--- config.mk ---
export PLATFORM = ihp-sg13g2
export DESIGN_NAME = code_lock_ctrl
export DESIGN_NICKNAME = d
export VERILOG_FILES = /design/src/rtl/lock_pkg.sv /design/src/rtl/code_buffer.sv /design/src/rtl/code_lock_ctrl.sv
export SDC_FILE = /design/constraint.sdc
export NUM_CORES = 1
export LEC_CHECK = 0
export BUFFER_PORTS_ARGS = -buffer_cell sg13g2_buf_2
export CAP_MARGIN = 0
export CELL_PAD_IN_SITES_DETAIL_PLACEMENT = 2
export CELL_PAD_IN_SITES_GLOBAL_PLACEMENT = 2
export CORE_ASPECT_RATIO = 1.75
export CORE_MARGIN = 20
export CORE_UTILIZATION = 25
export CTS_BUF_LIST = sg13g2_buf_8
export DETAILED_ROUTE_END_ITERATION = 6
export PLACE_DENSITY = 0.64
export SLEW_MARGIN = 20
export SYNTH_ARGS = -nofsm -noshare
export SYNTH_HDL_FRONTEND = slang
export SYNTH_SLANG_ARGS = --single-unit
--- constraint.sdc ---
create_clock -name clk -period 2.3 [get_ports clk]
set_clock_uncertainty 0.15 [all_clocks]
set_input_delay 0.115 -clock clk [delete_from_list [all_inputs] [get_ports clk]]
set_output_delay 0.115 -clock clk [all_outputs]
set_load 0.005 [all_outputs]
--- src/rtl/lock_pkg.sv ---
// Shared key codes, display char codes and FSM state encodings for the code lock.
package lock_pkg;

   localparam logic [3:0] KeyDigitMax = 4'd9;
   localparam logic [3:0] KeyEnter    = 4'd10;
   localparam logic [3:0] KeyBack     = 4'd11;
   localparam logic [3:0] KeyClear    = 4'd12;
   localparam logic [3:0] KeyChange   = 4'd13;

   localparam logic [4:0] CharBlank = 5'd16;
   localparam logic [4:0] CharDash  = 5'd17;
   localparam logic [4:0] CharErr   = 5'd18;
   localparam logic [4:0] CharOpen  = 5'd19;

   typedef logic [1:0] state_t;

   localparam state_t StEntry   = 2'd0;
   localparam state_t StOpen    = 2'd1;
   localparam state_t StNewcode = 2'd2;
   localparam state_t StLockout = 2'd3;

endpackage

--- src/rtl/code_buffer.sv ---
// Digit entry buffer: stores keyed digits MS-nibble first and compares against the stored code.
module code_buffer
   import lock_pkg::*;
#(
   parameter int unsigned DIGITS = 6,
   localparam int unsigned CW = $clog2(DIGITS + 1)
) (
   input  logic                  clk_i,
   input  logic                  rst_ni,
   input  logic                  clr_i,
   input  logic                  edit_i,
   input  logic [3:0]            key_i,
   input  logic [DIGITS*4-1:0]   code_i,
   output logic [DIGITS*4-1:0]   digits_o,
   output logic [DIGITS*4-1:0]   digits_nx_o,
   output logic [CW-1:0]         cnt_nx_o,
   output logic                  full_o,
   output logic                  match_o
);

   localparam logic [CW-1:0] FullCnt = CW'(DIGITS);

   logic [DIGITS*4-1:0] digits_q, digits_d;
   logic [CW-1:0]       cnt_q, cnt_d;

   always_comb begin
      digits_d = digits_q;
      cnt_d    = cnt_q;
      if (clr_i) begin
         cnt_d = '0;
      end else if (edit_i) begin
         if (key_i <= KeyDigitMax) begin
            if (cnt_q != FullCnt) begin
               // Entry position p lands in nibble DIGITS-1-p so the first digit is the MS nibble
               for (int i = 0; i < DIGITS; i++) begin
                  if (CW'(i) == cnt_q) digits_d[(DIGITS-1-i)*4 +: 4] = key_i;
               end
               cnt_d = cnt_q + 1'b1;
            end
         end else if (key_i == KeyBack) begin
            if (cnt_q != '0) cnt_d = cnt_q - 1'b1;
         end else if (key_i == KeyClear) begin
            cnt_d = '0;
         end
      end
   end

   always_ff @(posedge clk_i) begin
      if (!rst_ni) begin
         digits_q <= '0;
         cnt_q    <= '0;
      end else begin
         digits_q <= digits_d;
         cnt_q    <= cnt_d;
      end
   end

   assign digits_o    = digits_q;
   assign digits_nx_o = digits_d;
   assign cnt_nx_o    = cnt_d;
   assign full_o      = (cnt_q == FullCnt);
   assign match_o     = (digits_q == code_i);

endmodule

--- src/rtl/code_lock_ctrl.sv ---
// Keypad code-lock controller: FSM, retry/lockout and relock timers, registered display bus.
module code_lock_ctrl
   import lock_pkg::*;
#(
   parameter int unsigned       DIGITS   = 6,
   parameter int unsigned       MAX_TRY  = 3,
   parameter int unsigned       LOCK_CYC = 50_000_000,
   parameter int unsigned       OPEN_CYC = 250_000_000,
   parameter logic [DIGITS*4-1:0] DEF_CODE = 24'h123456
) (
   input  logic                clk,
   input  logic                rst_n,
   input  logic [3:0]          key_num,
   input  logic                key_vld,
   output logic [DIGITS*5-1:0] seg_dout,
   output logic [DIGITS-1:0]   seg_dout_vld,
   output logic                unlocked,
   output logic                alarm
);

   localparam int unsigned CW = $clog2(DIGITS + 1);
   localparam int unsigned FW = (MAX_TRY > 1) ? $clog2(MAX_TRY + 1) : 1;
   localparam int unsigned OW = (OPEN_CYC > 1) ? $clog2(OPEN_CYC) : 1;
   localparam int unsigned LW = (LOCK_CYC > 1) ? $clog2(LOCK_CYC) : 1;

   localparam logic [FW-1:0] FailLast = FW'(MAX_TRY - 1);
   localparam logic [OW-1:0] OpenLast = OW'(OPEN_CYC - 1);
   localparam logic [LW-1:0] LockLast = LW'(LOCK_CYC - 1);

   state_t                state_q, state_d;
   logic [FW-1:0]         fail_q, fail_d;
   logic [DIGITS*4-1:0]   code_q, code_d;
   logic [OW-1:0]         otmr_q, otmr_d;
   logic [LW-1:0]         ltmr_q, ltmr_d;
   logic [DIGITS*5-1:0]   seg_q, seg_d;
   logic [DIGITS-1:0]     vld_q, vld_d;
   logic                  unl_q, unl_d;
   logic                  alarm_q, alarm_d;
   logic                  fresh_q;

   logic                  expire, buf_clr, buf_edit, buf_full, buf_match;
   logic [DIGITS*4-1:0]   buf_digits, buf_digits_nx;
   logic [CW-1:0]         buf_cnt_nx;
   logic [4:0]            ch;

   code_buffer #(
      .DIGITS (DIGITS)
   ) u_code_buffer (
      .clk_i       (clk),
      .rst_ni      (rst_n),
      .clr_i       (buf_clr),
      .edit_i      (buf_edit),
      .key_i       (key_num),
      .code_i      (code_q),
      .digits_o    (buf_digits),
      .digits_nx_o (buf_digits_nx),
      .cnt_nx_o    (buf_cnt_nx),
      .full_o      (buf_full),
      .match_o     (buf_match)
   );

   always_comb begin
      state_d  = state_q;
      fail_d   = fail_q;
      code_d   = code_q;
      buf_edit = 1'b0;
      buf_clr  = 1'b0;
      expire   = ((state_q == StOpen) && (otmr_q == OpenLast)) ||
                 ((state_q == StLockout) && (ltmr_q == LockLast));
      // A timer expiry wins over a simultaneous key, which is dropped
      if (expire) begin
         state_d = StEntry;
      end else if (key_vld) begin
         case (state_q)
            StEntry: begin
               buf_edit = 1'b1;
               if ((key_num == KeyEnter) && buf_full) begin
                  if (buf_match) begin
                     state_d = StOpen;
                     fail_d  = '0;
                  end else if (fail_q == FailLast) begin
                     state_d = StLockout;
                     fail_d  = '0;
                  end else begin
                     fail_d  = fail_q + 1'b1;
                     buf_clr = 1'b1;
                  end
               end
            end
            StOpen: begin
               if ((key_num == KeyEnter) || (key_num == KeyClear)) state_d = StEntry;
               else if (key_num == KeyChange) state_d = StNewcode;
            end
            StNewcode: begin
               buf_edit = 1'b1;
               if ((key_num == KeyEnter) && buf_full) begin
                  code_d  = buf_digits;
                  state_d = StOpen;
               end else if (key_num == KeyClear) begin
                  state_d = StOpen;
               end
            end
            default: ;
         endcase
      end
      // Every state transition starts the next state with an empty buffer
      if (state_d != state_q) buf_clr = 1'b1;
   end

   always_comb begin
      otmr_d  = ((state_q == StOpen) && (state_d == StOpen)) ? otmr_q + 1'b1 : '0;
      ltmr_d  = ((state_q == StLockout) && (state_d == StLockout)) ? ltmr_q + 1'b1 : '0;
      unl_d   = (state_d == StOpen) || (state_d == StNewcode);
      alarm_d = (state_d == StLockout);
   end

   always_comb begin
      seg_d = '0;
      vld_d = '0;
      ch    = CharBlank;
      for (int i = 0; i < DIGITS; i++) begin
         case (state_d)
            StOpen:    ch = CharOpen;
            StLockout: ch = CharErr;
            StNewcode: ch = (CW'(i) < buf_cnt_nx) ?
                            {1'b0, buf_digits_nx[(DIGITS-1-i)*4 +: 4]} : CharBlank;
            default:   ch = (CW'(i) < buf_cnt_nx) ? CharDash : CharBlank;
         endcase
         seg_d[5*i +: 5] = ch;
         vld_d[i] = fresh_q || (state_d != state_q) || (ch != seg_q[5*i +: 5]);
      end
   end

   always_ff @(posedge clk) begin
      if (!rst_n) begin
         state_q <= StEntry;
         fail_q  <= '0;
         code_q  <= DEF_CODE;
         otmr_q  <= '0;
         ltmr_q  <= '0;
         seg_q   <= {DIGITS{CharBlank}};
         vld_q   <= '0;
         unl_q   <= 1'b0;
         alarm_q <= 1'b0;
         fresh_q <= 1'b1;
      end else begin
         state_q <= state_d;
         fail_q  <= fail_d;
         code_q  <= code_d;
         otmr_q  <= otmr_d;
         ltmr_q  <= ltmr_d;
         seg_q   <= seg_d;
         vld_q   <= vld_d;
         unl_q   <= unl_d;
         alarm_q <= alarm_d;
         fresh_q <= 1'b0;
      end
   end

   assign seg_dout     = seg_q;
   assign seg_dout_vld = vld_q;
   assign unlocked     = unl_q;
   assign alarm        = alarm_q;

endmodule

==> results of run 1 <==
[logic make-up after synthesis]
family	count (synthesis)
compound gates	97
xor+xnor	94
buf+inv	81
flops	148
mux	11
other cells	1
simple gates	416
[layout by cell type (no fill, tap or decap), types with 11 or more instances in the layout]
| master | instances |
|---|---|
| nor4_1 | 14 |
| tiehi | 148 |
| buf_1 | 78 |
| xnor2_1 | 58 |
| nand2_1 | 97 |
| nand2b_1 | 20 |
| xor2_1 | 36 |
| nor3_1 | 22 |
| nor2_1 | 100 |
| buf_8 | 51 |
| buf_2 | 63 |
| a21oi_1 | 46 |
| nand3_1 | 36 |
| mux2_1 | 11 |
| nor2b_1 | 16 |
| o21ai_1 | 26 |
| inv_1 | 39 |
| nand4_1 | 22 |
| and4_1 | 11 |
| dfrbpq_1 | 145 |
| and2_1 | 30 |
[path summary, 6_finish.rpt]
kind                                                   startpoint                                     to  slack [ns]  cells after the start
worst min-delay path                                   key_num[1]  u_code_buffer.digits_o[17]$_SDFF_PN0_        0.05                      4
worst min register to register            code_q[16]$_SDFFE_PN0P_                code_q[16]$_SDFFE_PN0P_        0.16                      2
worst max register to register  u_code_buffer.cnt_q[2]$_SDFF_PN0_             seg_dout_vld[2]$_SDFF_PN0_        0.13                     10
worst max-delay path            u_code_buffer.cnt_q[2]$_SDFF_PN0_             seg_dout_vld[2]$_SDFF_PN0_        0.13                     10
[layout make-up]
class                   count  share of cell area
flip-flops and latches    148               0.419
multi-input cells         618               0.364
repair buffers            152              0.0760
clock buffers              49              0.0667
tie cells                 148              0.0620
inverters                  27             0.00848
clock inverters            12             0.00377
[metrics by stage]
step | utilization | setup TNS (ns) | cell area (sq um) | power [mW]
final | 0.310 | 0 | 17300 | 6.21
after global routing | 0.310 | -0.126 | 17300 | 6.43
after CTS | 0.307 | 0 | 17200 | 6.26
after detailed placement | 0.285 | -0.172 | 15900 | 3.79
after global placement | 0.285 | -0.00722 | 15900 | 3.79
after floorplan | - | 0 | 15300 | 3.69
[state kept, by name, indices dropped and copies added (netlist names)]
| signal | flops |
|---|---|
| seg_dout | 30 |
| otmr_q | 28 |
| ltmr_q | 26 |
| code_q | 24 |
| u_code_buffer.digits_o | 24 |
| seg_dout_vld | 6 |
| u_code_buffer.cnt_q | 3 |
| fail_q | 2 |
| state_q | 2 |
| alarm | 1 |
| fresh_q | 1 |
| unlocked | 1 |
[metal layers]
layer / track usage / vias up / part of all wire
Metal1: - / 3425 / -
Metal2: 0.169 / 2899 / 0.64
Metal3: 0.0771 / 81 / 0.34
Metal4: 0.00349 / 0 / 0.020
Metal5: 0 / - / 0
[power by group]
group / internal, mW / switching, mW
clock network: 1.57 / 0.861
registers: 3.49 / 0.0162
logic: 0.0945 / 0.172
total: 5.15 / 1.05
[tightest hold or removal path: stages]
cell,delay [ns]
buf_2,0.12
buf_1,0.12
nand3_1,0.06
a21oi_1,0.06
[repair_timing]
| action | 4_1_cts | 5_1_grt |
|---|---|---|
| hold buffers | 1 | 0 |
| endpoints found under the hold margin | 7 | 0 |
| resized for setup | 1 | 17 |
| pin swaps | 2 | 17 |
| setup endpoints to repair | 10 | 72 |
| setup buffers | 1 | 9 |
==> results.cfg, run 1 <==
[die]
coreArea_sq_um = 55900
tapCellCount = 0
dieWidth_um = 221
start_util = 0.255
die_height_um = 356
io_pins = 45
row_count = 82
dieArea_sq_um = 78600

[sta]
maxSlewViolCount = 0
hold_ws_ns = 0.0516
worst_pin_slew_ns = 0.663
setup_viol = 0
fmax_mhz = 462
setup_ws_ns = 0.133
drv_fanout = 1
period_minus_slack_ns = 2.17
hold_viol = 0
relSlewSlack = 0.736
rsz0062_at_grt = yes
post-route-period-util = 0.942

[synth]
synth_mux_area_frac = 0.0140
yosysSeqAreaShare = 0.508
syn-cell-area_sq_um = 14300
synth_comb_area_leader = simple AND/OR/NAND/NOR gates
syn_avg_cell_area_sq_um = 16.8
synth_top_area_share = 0.508
yosysWarnings = 1
yosysUniqueCellTypes = 37
synthCells = 848
yosys.area_share.simple = 0.262
synth_compound_area_frac = 0.0676
synth_xor_area_frac = 0.0956
ys_top_cells_by_area = dfrbpq_1, xnor2_1, nor2_1, nand2_1, xor2_1
synth_common_cells = dfrbpq_1, nor2_1, nand2_1
synth_top_cell_by_area = dfrbpq_1
synthFlopType = dfrbpq_1
yosysMostFrequentCell = dfrbpq_1
ys_ff_latch = 148

[routing]
via_per_inst = 5.55
vias = 6405
drt-metal2-wl_um = 21800
antenna_left = 0
wl_per_cell_um = 29.5
drc = 0
drt_iter0_markers = 287
metal3_length_um = 11600
drt-total-wl_um = 34100
dr.pass1.iters = 4
dr_wl_metal4_um = 676

[power_and_ir_drop]
powerDensity_nw_per_um2 = 358
leakagePower_nw = 2450
irDropWorstVdd_uv = 4020

[worst_setup_path]
critPathKind = register to register
critPathCaptureType = register
worst-path-max-fanout = 8
path_delay_family = compound AO/OA/AOI/OAI gates
slowest_delay_ns = 0.25
start_kind = register
path_buf_inv = 2
path_cells = nand3b_1, nor4_2, nand3_1, a22oi_1, buf_2, inv_1, a21oi_1, o21ai_1, a221oi_1, a21oi_1
arrival_ns = 2.21
critPathSlowestCell = dfrbpq_1
cp.required_ns = 2.34
crit_top_cell = a21oi_1

[final_layout]
antenna_cells = 0
final_cell_count_no_fill = 1154
area_growth_pct = 21.4
fill_cells = 3962
drive_gt1_frac = 0.132
nets = 1151
multiInputGateArea_sq_um = 6320
ff_latch_area_sq_um = 7260

[global_route]
gr-total-overflow = 0
grt_pass1_vias = 6938
antenna_found_initial = 0
grt_max_degree = 17
grtUsageTotal = 0.0600
grt_pass1_wl_um = 51900

[place]
dp_hpwl_um = 27100
io_buffers = 44
gp_congestion = 0.471
pre_cts_slack_ns = -0.0460
dpl.cell_count = 1082

[clocking]
cts_max_path_buffers = 3
cts.clk_slew.worst_paths_ns = 0.03
htreeDepth = 5
cts_buffers = 49
cts_tree = built
cts_root_buf = buf_8
clkLatencyLatePin_ns = 0.32
cts_sinks = 148

[flow_run]
cap_viol_max_count = 0

[status]
violations = max-fanout violations
status = finished, violations left

[worst_hold_path]
min_path_type = input port to register
Power figures use the tool's default switching activity.
==> inputs of run 2 (changes only) <==
--- a/config.mk
+++ b/config.mk
@@ -18,4 +18,5 @@
 export SLEW_MARGIN = 20
 export SYNTH_ARGS = -nofsm -noshare
 export SYNTH_HDL_FRONTEND = slang
+export SYNTH_HIERARCHICAL = 1
 export SYNTH_SLANG_ARGS = --single-unit
==> results.cfg, run 2 <==
[status]
status = finished, violations left
violations = max-fanout violations, negative setup slack

[worst_setup_path]
path_delay_family = simple AND/OR/NAND/NOR gates
startpoint = u_code_buffer/digits_o[14]$_SDFF_PN0_
critPathCaptureType = register
crit_top_cell = buf_2
r2r-end = seg_dout_vld[4]$_SDFF_PN0_
rr_worst_depth = 26
path_buf_inv = 10
worst-path-max-fanout = 6
regToRegSetupSlack_ns = -0.87
reg2reg_from = u_code_buffer/digits_o[14]$_SDFF_PN0_
critPathSlowestCell = or3_1
start_kind = register
cp.required_ns = 2.34
arrival_ns = 3.21
slowest_delay_ns = 0.20
critPathKind = register to register
endpoint = seg_dout_vld[4]$_SDFF_PN0_
worst-path-stages = 26

[synth]
ys_top_cells_by_area = dfrbpq_1, nor2_1, nand2_1, xor2_1, xnor2_1
synthCells = 863
syn-cell-area_sq_um = 14500
synth_top_cell_by_area = dfrbpq_1
synth_common_cells = dfrbpq_1, nor2_1, nand2_1
yosysMostFrequentCell = dfrbpq_1
synthFlopType = dfrbpq_1
syn_avg_cell_area_sq_um = 16.8
yosysWarnings = 4
yosysSeqAreaShare = 0.499
synth_top_area_share = 0.499
ys_ff_latch = 148
yosysUniqueCellTypes = 35

[die]
dieArea_sq_um = 79700
tapCellCount = 0
io_pins = 45
coreArea_sq_um = 57100
start_util = 0.254
row_count = 83
die_height_um = 359
dieWidth_um = 222

[sta]
setup_ws_ns = -0.865
fin_setup_tns_ns = -45.15
post-route-period-util = 1.38
hold_ws_ns = 0.0140
fmax_mhz = 316
drv_fanout = 1
worst_pin_slew_ns = 0.368
hold_viol = 0
maxSlewViolCount = 0
period_minus_slack_ns = 3.17
relSlewSlack = 0.853
rsz0062_at_grt = yes
setup_viol = 118

[final_layout]
fill_cells = 4004
final_common_cell = buf_1
nets = 1418
area_growth_pct = 38.7
antenna_cells = 0
drive_gt1_frac = 0.181
fin_area_sq_um = 20100
final_cell_count_no_fill = 1421
final_cell_mix = buf_1, tiehi, dfrbpq_1
largest_register_ffs = 30

[place]
post_dp_cell_area_sq_um = 18000
io_buffers = 44
gp_congestion = 0.470
dpl.cell_count = 1309
dp_hpwl_um = 31400

[routing]
drc = 0
dr.pass1.iters = 4
antenna_left = 0
drt-total-wl_um = 40400
via_per_inst = 5.29
wl_per_cell_um = 28.4
vias = 7524
drt_iter0_markers = 337

[clocking]
htreeDepth = 5
cts_max_path_buffers = 3
cts.clk_slew.worst_paths_ns = 0.03
cts_buffers = 49
clkLatencyLatePin_ns = 0.32
cts_tree = built
cts_sinks = 148
cts_root_buf = buf_8
cts_hold_buf = 0

[global_route]
grt_pass1_vias = 7935
grt_pass1_wl_um = 59700
grtUsageTotal = 0.0681
grt_max_degree = 17
gr-total-overflow = 0
antenna_found_initial = 0

[power_and_ir_drop]
powerDensity_nw_per_um2 = 318
irDropWorstVdd_uv = 5850
leakagePower_nw = 2370

[flow_run]
cap_viol_max_count = 0

[worst_hold_path]
min_path_type = input port to register
==> run 2: cell count changes after synthesis, sizes merged, moves of 8 or more <==
cell,previous run,this run
nand2b,23,15
and2,30,53
and3,5,15
a21oi,49,36
mux2,11,27
xnor2,58,43
xor2,36,46
or2,4,15
==> run 2: cells by family after synthesis <==
kind of cell / Yosys count / synth area share
buffers and inverters: 80 / 0.0502
other: 2 / 0.00100
multiplexers: 27 / 0.0337
XOR/XNOR: 89 / 0.0890
AO/OA/AOI/OAI: 94 / 0.0661
flip-flops: 148 / 0.499
AND/OR/NAND/NOR: 423 / 0.261
==> run 2: metrics by stage <==
| step | power [mW] | worst slack (ns) | util |
|---|---|---|---|
| 2_1_floorplan | 3.73 | -0.531 | - |
| 3_3_place_gp | 3.90 | -0.882 | 0.316 |
| 3_5_place_dp | 3.90 | -1.04 | 0.316 |
| 4_1_cts | 6.41 | -0.781 | 0.345 |
| 5_1_grt | 6.63 | -1.11 | 0.353 |
| 6_report | 6.40 | -0.865 | 0.353 |
==> run 2: final cells by class <==
| class | instances | area, sq um | area share |
|---|---|---|---|
| Clock buffer | 49 | 1160 | 0.0574 |
| Sequential cell | 148 | 7260 | 0.360 |
| Tie cell | 148 | 1070 | 0.0533 |
| Timing Repair Buffer | 402 | 3630 | 0.180 |
| Clock inverter | 12 | 65.3 | 0.00324 |
| Multi-Input combinational cell | 633 | 6790 | 0.337 |
| Inverter | 29 | 165 | 0.00820 |
==> run 2: timing repair <==
action | CTS | global route
resized for setup | 56 | 55
pin swaps | 42 | 49
setup endpoints to repair | 120 | 120
setup buffers | 36 | 155
==> run 2: routing by layer <==
| layer | up-vias | GRT usage | wire length, um |
|---|---|---|---|
| Metal5 | - | 0 | 0 |
| Metal4 | 0 | 0.00191 | 1090 |
| Metal3 | 103 | 0.0835 | 13600 |
| Metal2 | 3411 | 0.199 | 25700 |
| Metal1 | 4010 | - | - |
==> run 2: worst min path at each step <==
stage                                       start                       to  slack (ns)  depth (start not counted)
final                                       rst_n         alarm$_SDFF_PN0_        0.01                          3
after global routing                        rst_n  seg_dout[14]$_SDFF_PN1_        0.02                          5
after CTS                                   rst_n         alarm$_SDFF_PN0_       0.007                          3
after detailed placement  code_q[16]$_SDFFE_PN0P_  code_q[16]$_SDFFE_PN0P_        0.15                          2
after floorplan                  alarm$_SDFF_PN0_                    alarm        0.12                          0
after global placement     code_q[5]$_SDFFE_PN0P_   code_q[5]$_SDFFE_PN0P_        0.15                          2
==> run 2: worst reg2reg max path, stage by stage (launching register included) <==
cell	delay [ns]
dfrbpq_2	0.18
xor2_1	0.13
nor4_1	0.16
buf_2	0.13
nand4_1	0.14
nor3_2	0.16
inv_2	0.06
a21oi_2	0.07
a221oi_1	0.15
or3_1	0.20
nand2_2	0.06
o21ai_1	0.05
buf_2	0.10
buf_1	0.08
buf_2	0.09
inv_1	0.04
nand3_1	0.07
o21ai_1	0.09
buf_8	0.13
buf_2	0.08
buf_8	0.07
o21ai_1	0.11
buf_8	0.11
a21oi_1	0.07
a22oi_1	0.10
nor4_2	0.17
a21oi_2	0.09
==> run 2: report_power, final <==
part	internal (mW)	switching, mW	total (mW)
clock	1.57	0.878	2.45
combinational	0.188	0.250	0.437
sequential	3.49	0.0163	3.51
==> inputs of run 3 (changes only) <==
--- a/config.mk
+++ b/config.mk
@@ -9,7 +9,7 @@
 export CAP_MARGIN = 0
 export CELL_PAD_IN_SITES_DETAIL_PLACEMENT = 2
 export CELL_PAD_IN_SITES_GLOBAL_PLACEMENT = 2
-export CORE_ASPECT_RATIO = 1.75
+export CORE_ASPECT_RATIO = 0.8
 export CORE_MARGIN = 20
 export CORE_UTILIZATION = 25
 export CTS_BUF_LIST = sg13g2_buf_8
==> results.cfg, run 3 (synthesis results as in run 2) <==
[final_layout]
final_cell_mix = buf_1, tiehi, dfrbpq_1
final_cell_count_no_fill = 1417
fin_util = 0.354
final_common_cell = buf_1
largest_register_ffs = 30
antenna_cells = 0
drive_gt1_frac = 0.188
nets = 1413
area_growth_pct = 38.8

[global_route]
gr-total-overflow = 0
grt_pass1_wl_um = 59800
grt_max_degree = 17
grt_pass1_vias = 8530
antenna_found_initial = 0
grtUsageTotal = 0.0657

[power_and_ir_drop]
leakagePower_nw = 2370
power.total_mw = 6.39
irDropWorstVdd_uv = 5910
powerDensity_nw_per_um2 = 317

[sta]
setup_viol = 117
drv_fanout = 1
worst_pin_slew_ns = 0.352
hold_viol = 0
post-route-period-util = 1.37
setup_ws_ns = -0.852
fmax_mhz = 317
fin_setup_tns_ns = -40.81
rsz0062_at_grt = yes
period_minus_slack_ns = 3.15
relSlewSlack = 0.860
maxSlewViolCount = 0

[clocking]
cts_root_buf = buf_8
cts.clk_slew.worst_paths_ns = 0.03
cts_max_path_buffers = 3
cts_tree = built
clkLatencyLatePin_ns = 0.32
htreeDepth = 5
cts_buffers = 49
cts_sinks = 148

[worst_setup_path]
startpoint = u_code_buffer/digits_o[0]$_SDFF_PN0_
rr_worst_depth = 22
cp.required_ns = 2.34
start_kind = register
reg2reg_from = u_code_buffer/digits_o[0]$_SDFF_PN0_
r2r-end = seg_dout_vld[5]$_SDFF_PN0_
critPathCaptureType = register
endpoint = seg_dout_vld[5]$_SDFF_PN0_
worst-path-max-fanout = 4
critPathKind = register to register
regToRegSetupSlack_ns = -0.85
arrival_ns = 3.19

[die]
tapCellCount = 0
start_util = 0.255
die_height_um = 256
coreArea_sq_um = 57000
dieArea_sq_um = 79100
io_pins = 45
row_count = 56
dieWidth_um = 309

[place]
dpl.cell_count = 1306
io_buffers = 44
gp_congestion = 0.458
dp_hpwl_um = 29500
pre_cts_slack_ns = -1.05

[flow_run]
cap_viol_max_count = 0

[routing]
antenna_left = 0
drc = 0
drt_iter0_markers = 296
vias = 7430
drt-metal2-wl_um = 21000
metal3_length_um = 17300
wl_per_cell_um = 27.2
dr_wl_metal4_um = 284
drt-total-wl_um = 38600
via_per_inst = 5.24
dr.pass1.iters = 4

[status]
status = finished, violations left
violations = max-fanout violations, negative setup slack

[worst_hold_path]
min_path_type = input port to register
-- run 3: cell count changes in the layout (fill, tap and decap cells not counted), sizes merged --
cell,delta
dlygate4sd3,+1
buf,-6
inv,+1
-- run 3: cell type report --
class,count,area [sq um]
Fill cell,3975,36900
Sequential cell,148,7260
Multi-Input combinational cell,633,6800
Timing Repair Buffer,397,3630
Clock buffer,49,1160
Tie cell,148,1070
Inverter,29,161
Clock inverter,13,70.8
-- run 3: repair_timing --
item / 4_1_cts / 5_1_grt
gates cloned: 0 / 0
hold buffers: 1 / 0
setup buffers: 101 / 25
resized for setup: 73 / 55
hold endpoints to repair: 4 / 0
pin swaps: 43 / 38
setup endpoints to repair: 120 / 118
-- run 3: how the worst min path moves through the flow --
stage          slack (ns)  cells past startpoint                                end                  startpoint
5_1_grt              0.15                      5  u_code_buffer/cnt_q[0]$_SDFF_PN0_                  key_num[3]
3_3_place_gp         0.19                      1                    seg_dout_vld[2]  seg_dout_vld[2]$_SDFF_PN0_
4_1_cts              0.12                      6  u_code_buffer/cnt_q[1]$_SDFF_PN0_                  key_num[3]
3_5_place_dp         0.19                      1                    seg_dout_vld[3]  seg_dout_vld[3]$_SDFF_PN0_
6_report             0.16                      5  u_code_buffer/cnt_q[0]$_SDFF_PN0_                  key_num[3]
2_1_floorplan        0.12                      0                              alarm            alarm$_SDFF_PN0_
-- run 3: metal layers --
layer / GRT usage / share of wire
Metal2: 0.156 / 0.54
Metal3: 0.110 / 0.45
Metal4: 0.000376 / 0.0074
Metal5: 0 / 0
-- run 3: worst max-delay path, stage by stage (launching register included) --
cell,delay [ns]
dfrbpq_1,0.19
xor2_1,0.12
nor4_2,0.25
nand4_1,0.18
nor3_2,0.17
inv_2,0.07
a21oi_2,0.06
a221oi_1,0.14
or3_1,0.20
nand2_2,0.04
o21ai_1,0.05
buf_2,0.10
buf_2,0.09
nor2b_2,0.07
buf_2,0.10
buf_1,0.08
and4_2,0.21
mux2_2,0.23
nor4_2,0.15
nand3_1,0.10
and4_1,0.11
nor4_2,0.09
a21oi_1,0.08
-- run 3: stage by stage --
stage	hold slack [ns]	area, sq um
after floorplan	0.120	15700
after global placement	0.190	18000
after detailed placement	0.192	18000
after CTS	0.125	19900
after global routing	0.155	20200
final	0.162	20200
-- run 3: where the power goes --
group / internal (mW) / switching (mW)
sequential: 3.49 / 0.0176
combinational: 0.186 / 0.239
clock: 1.57 / 0.874
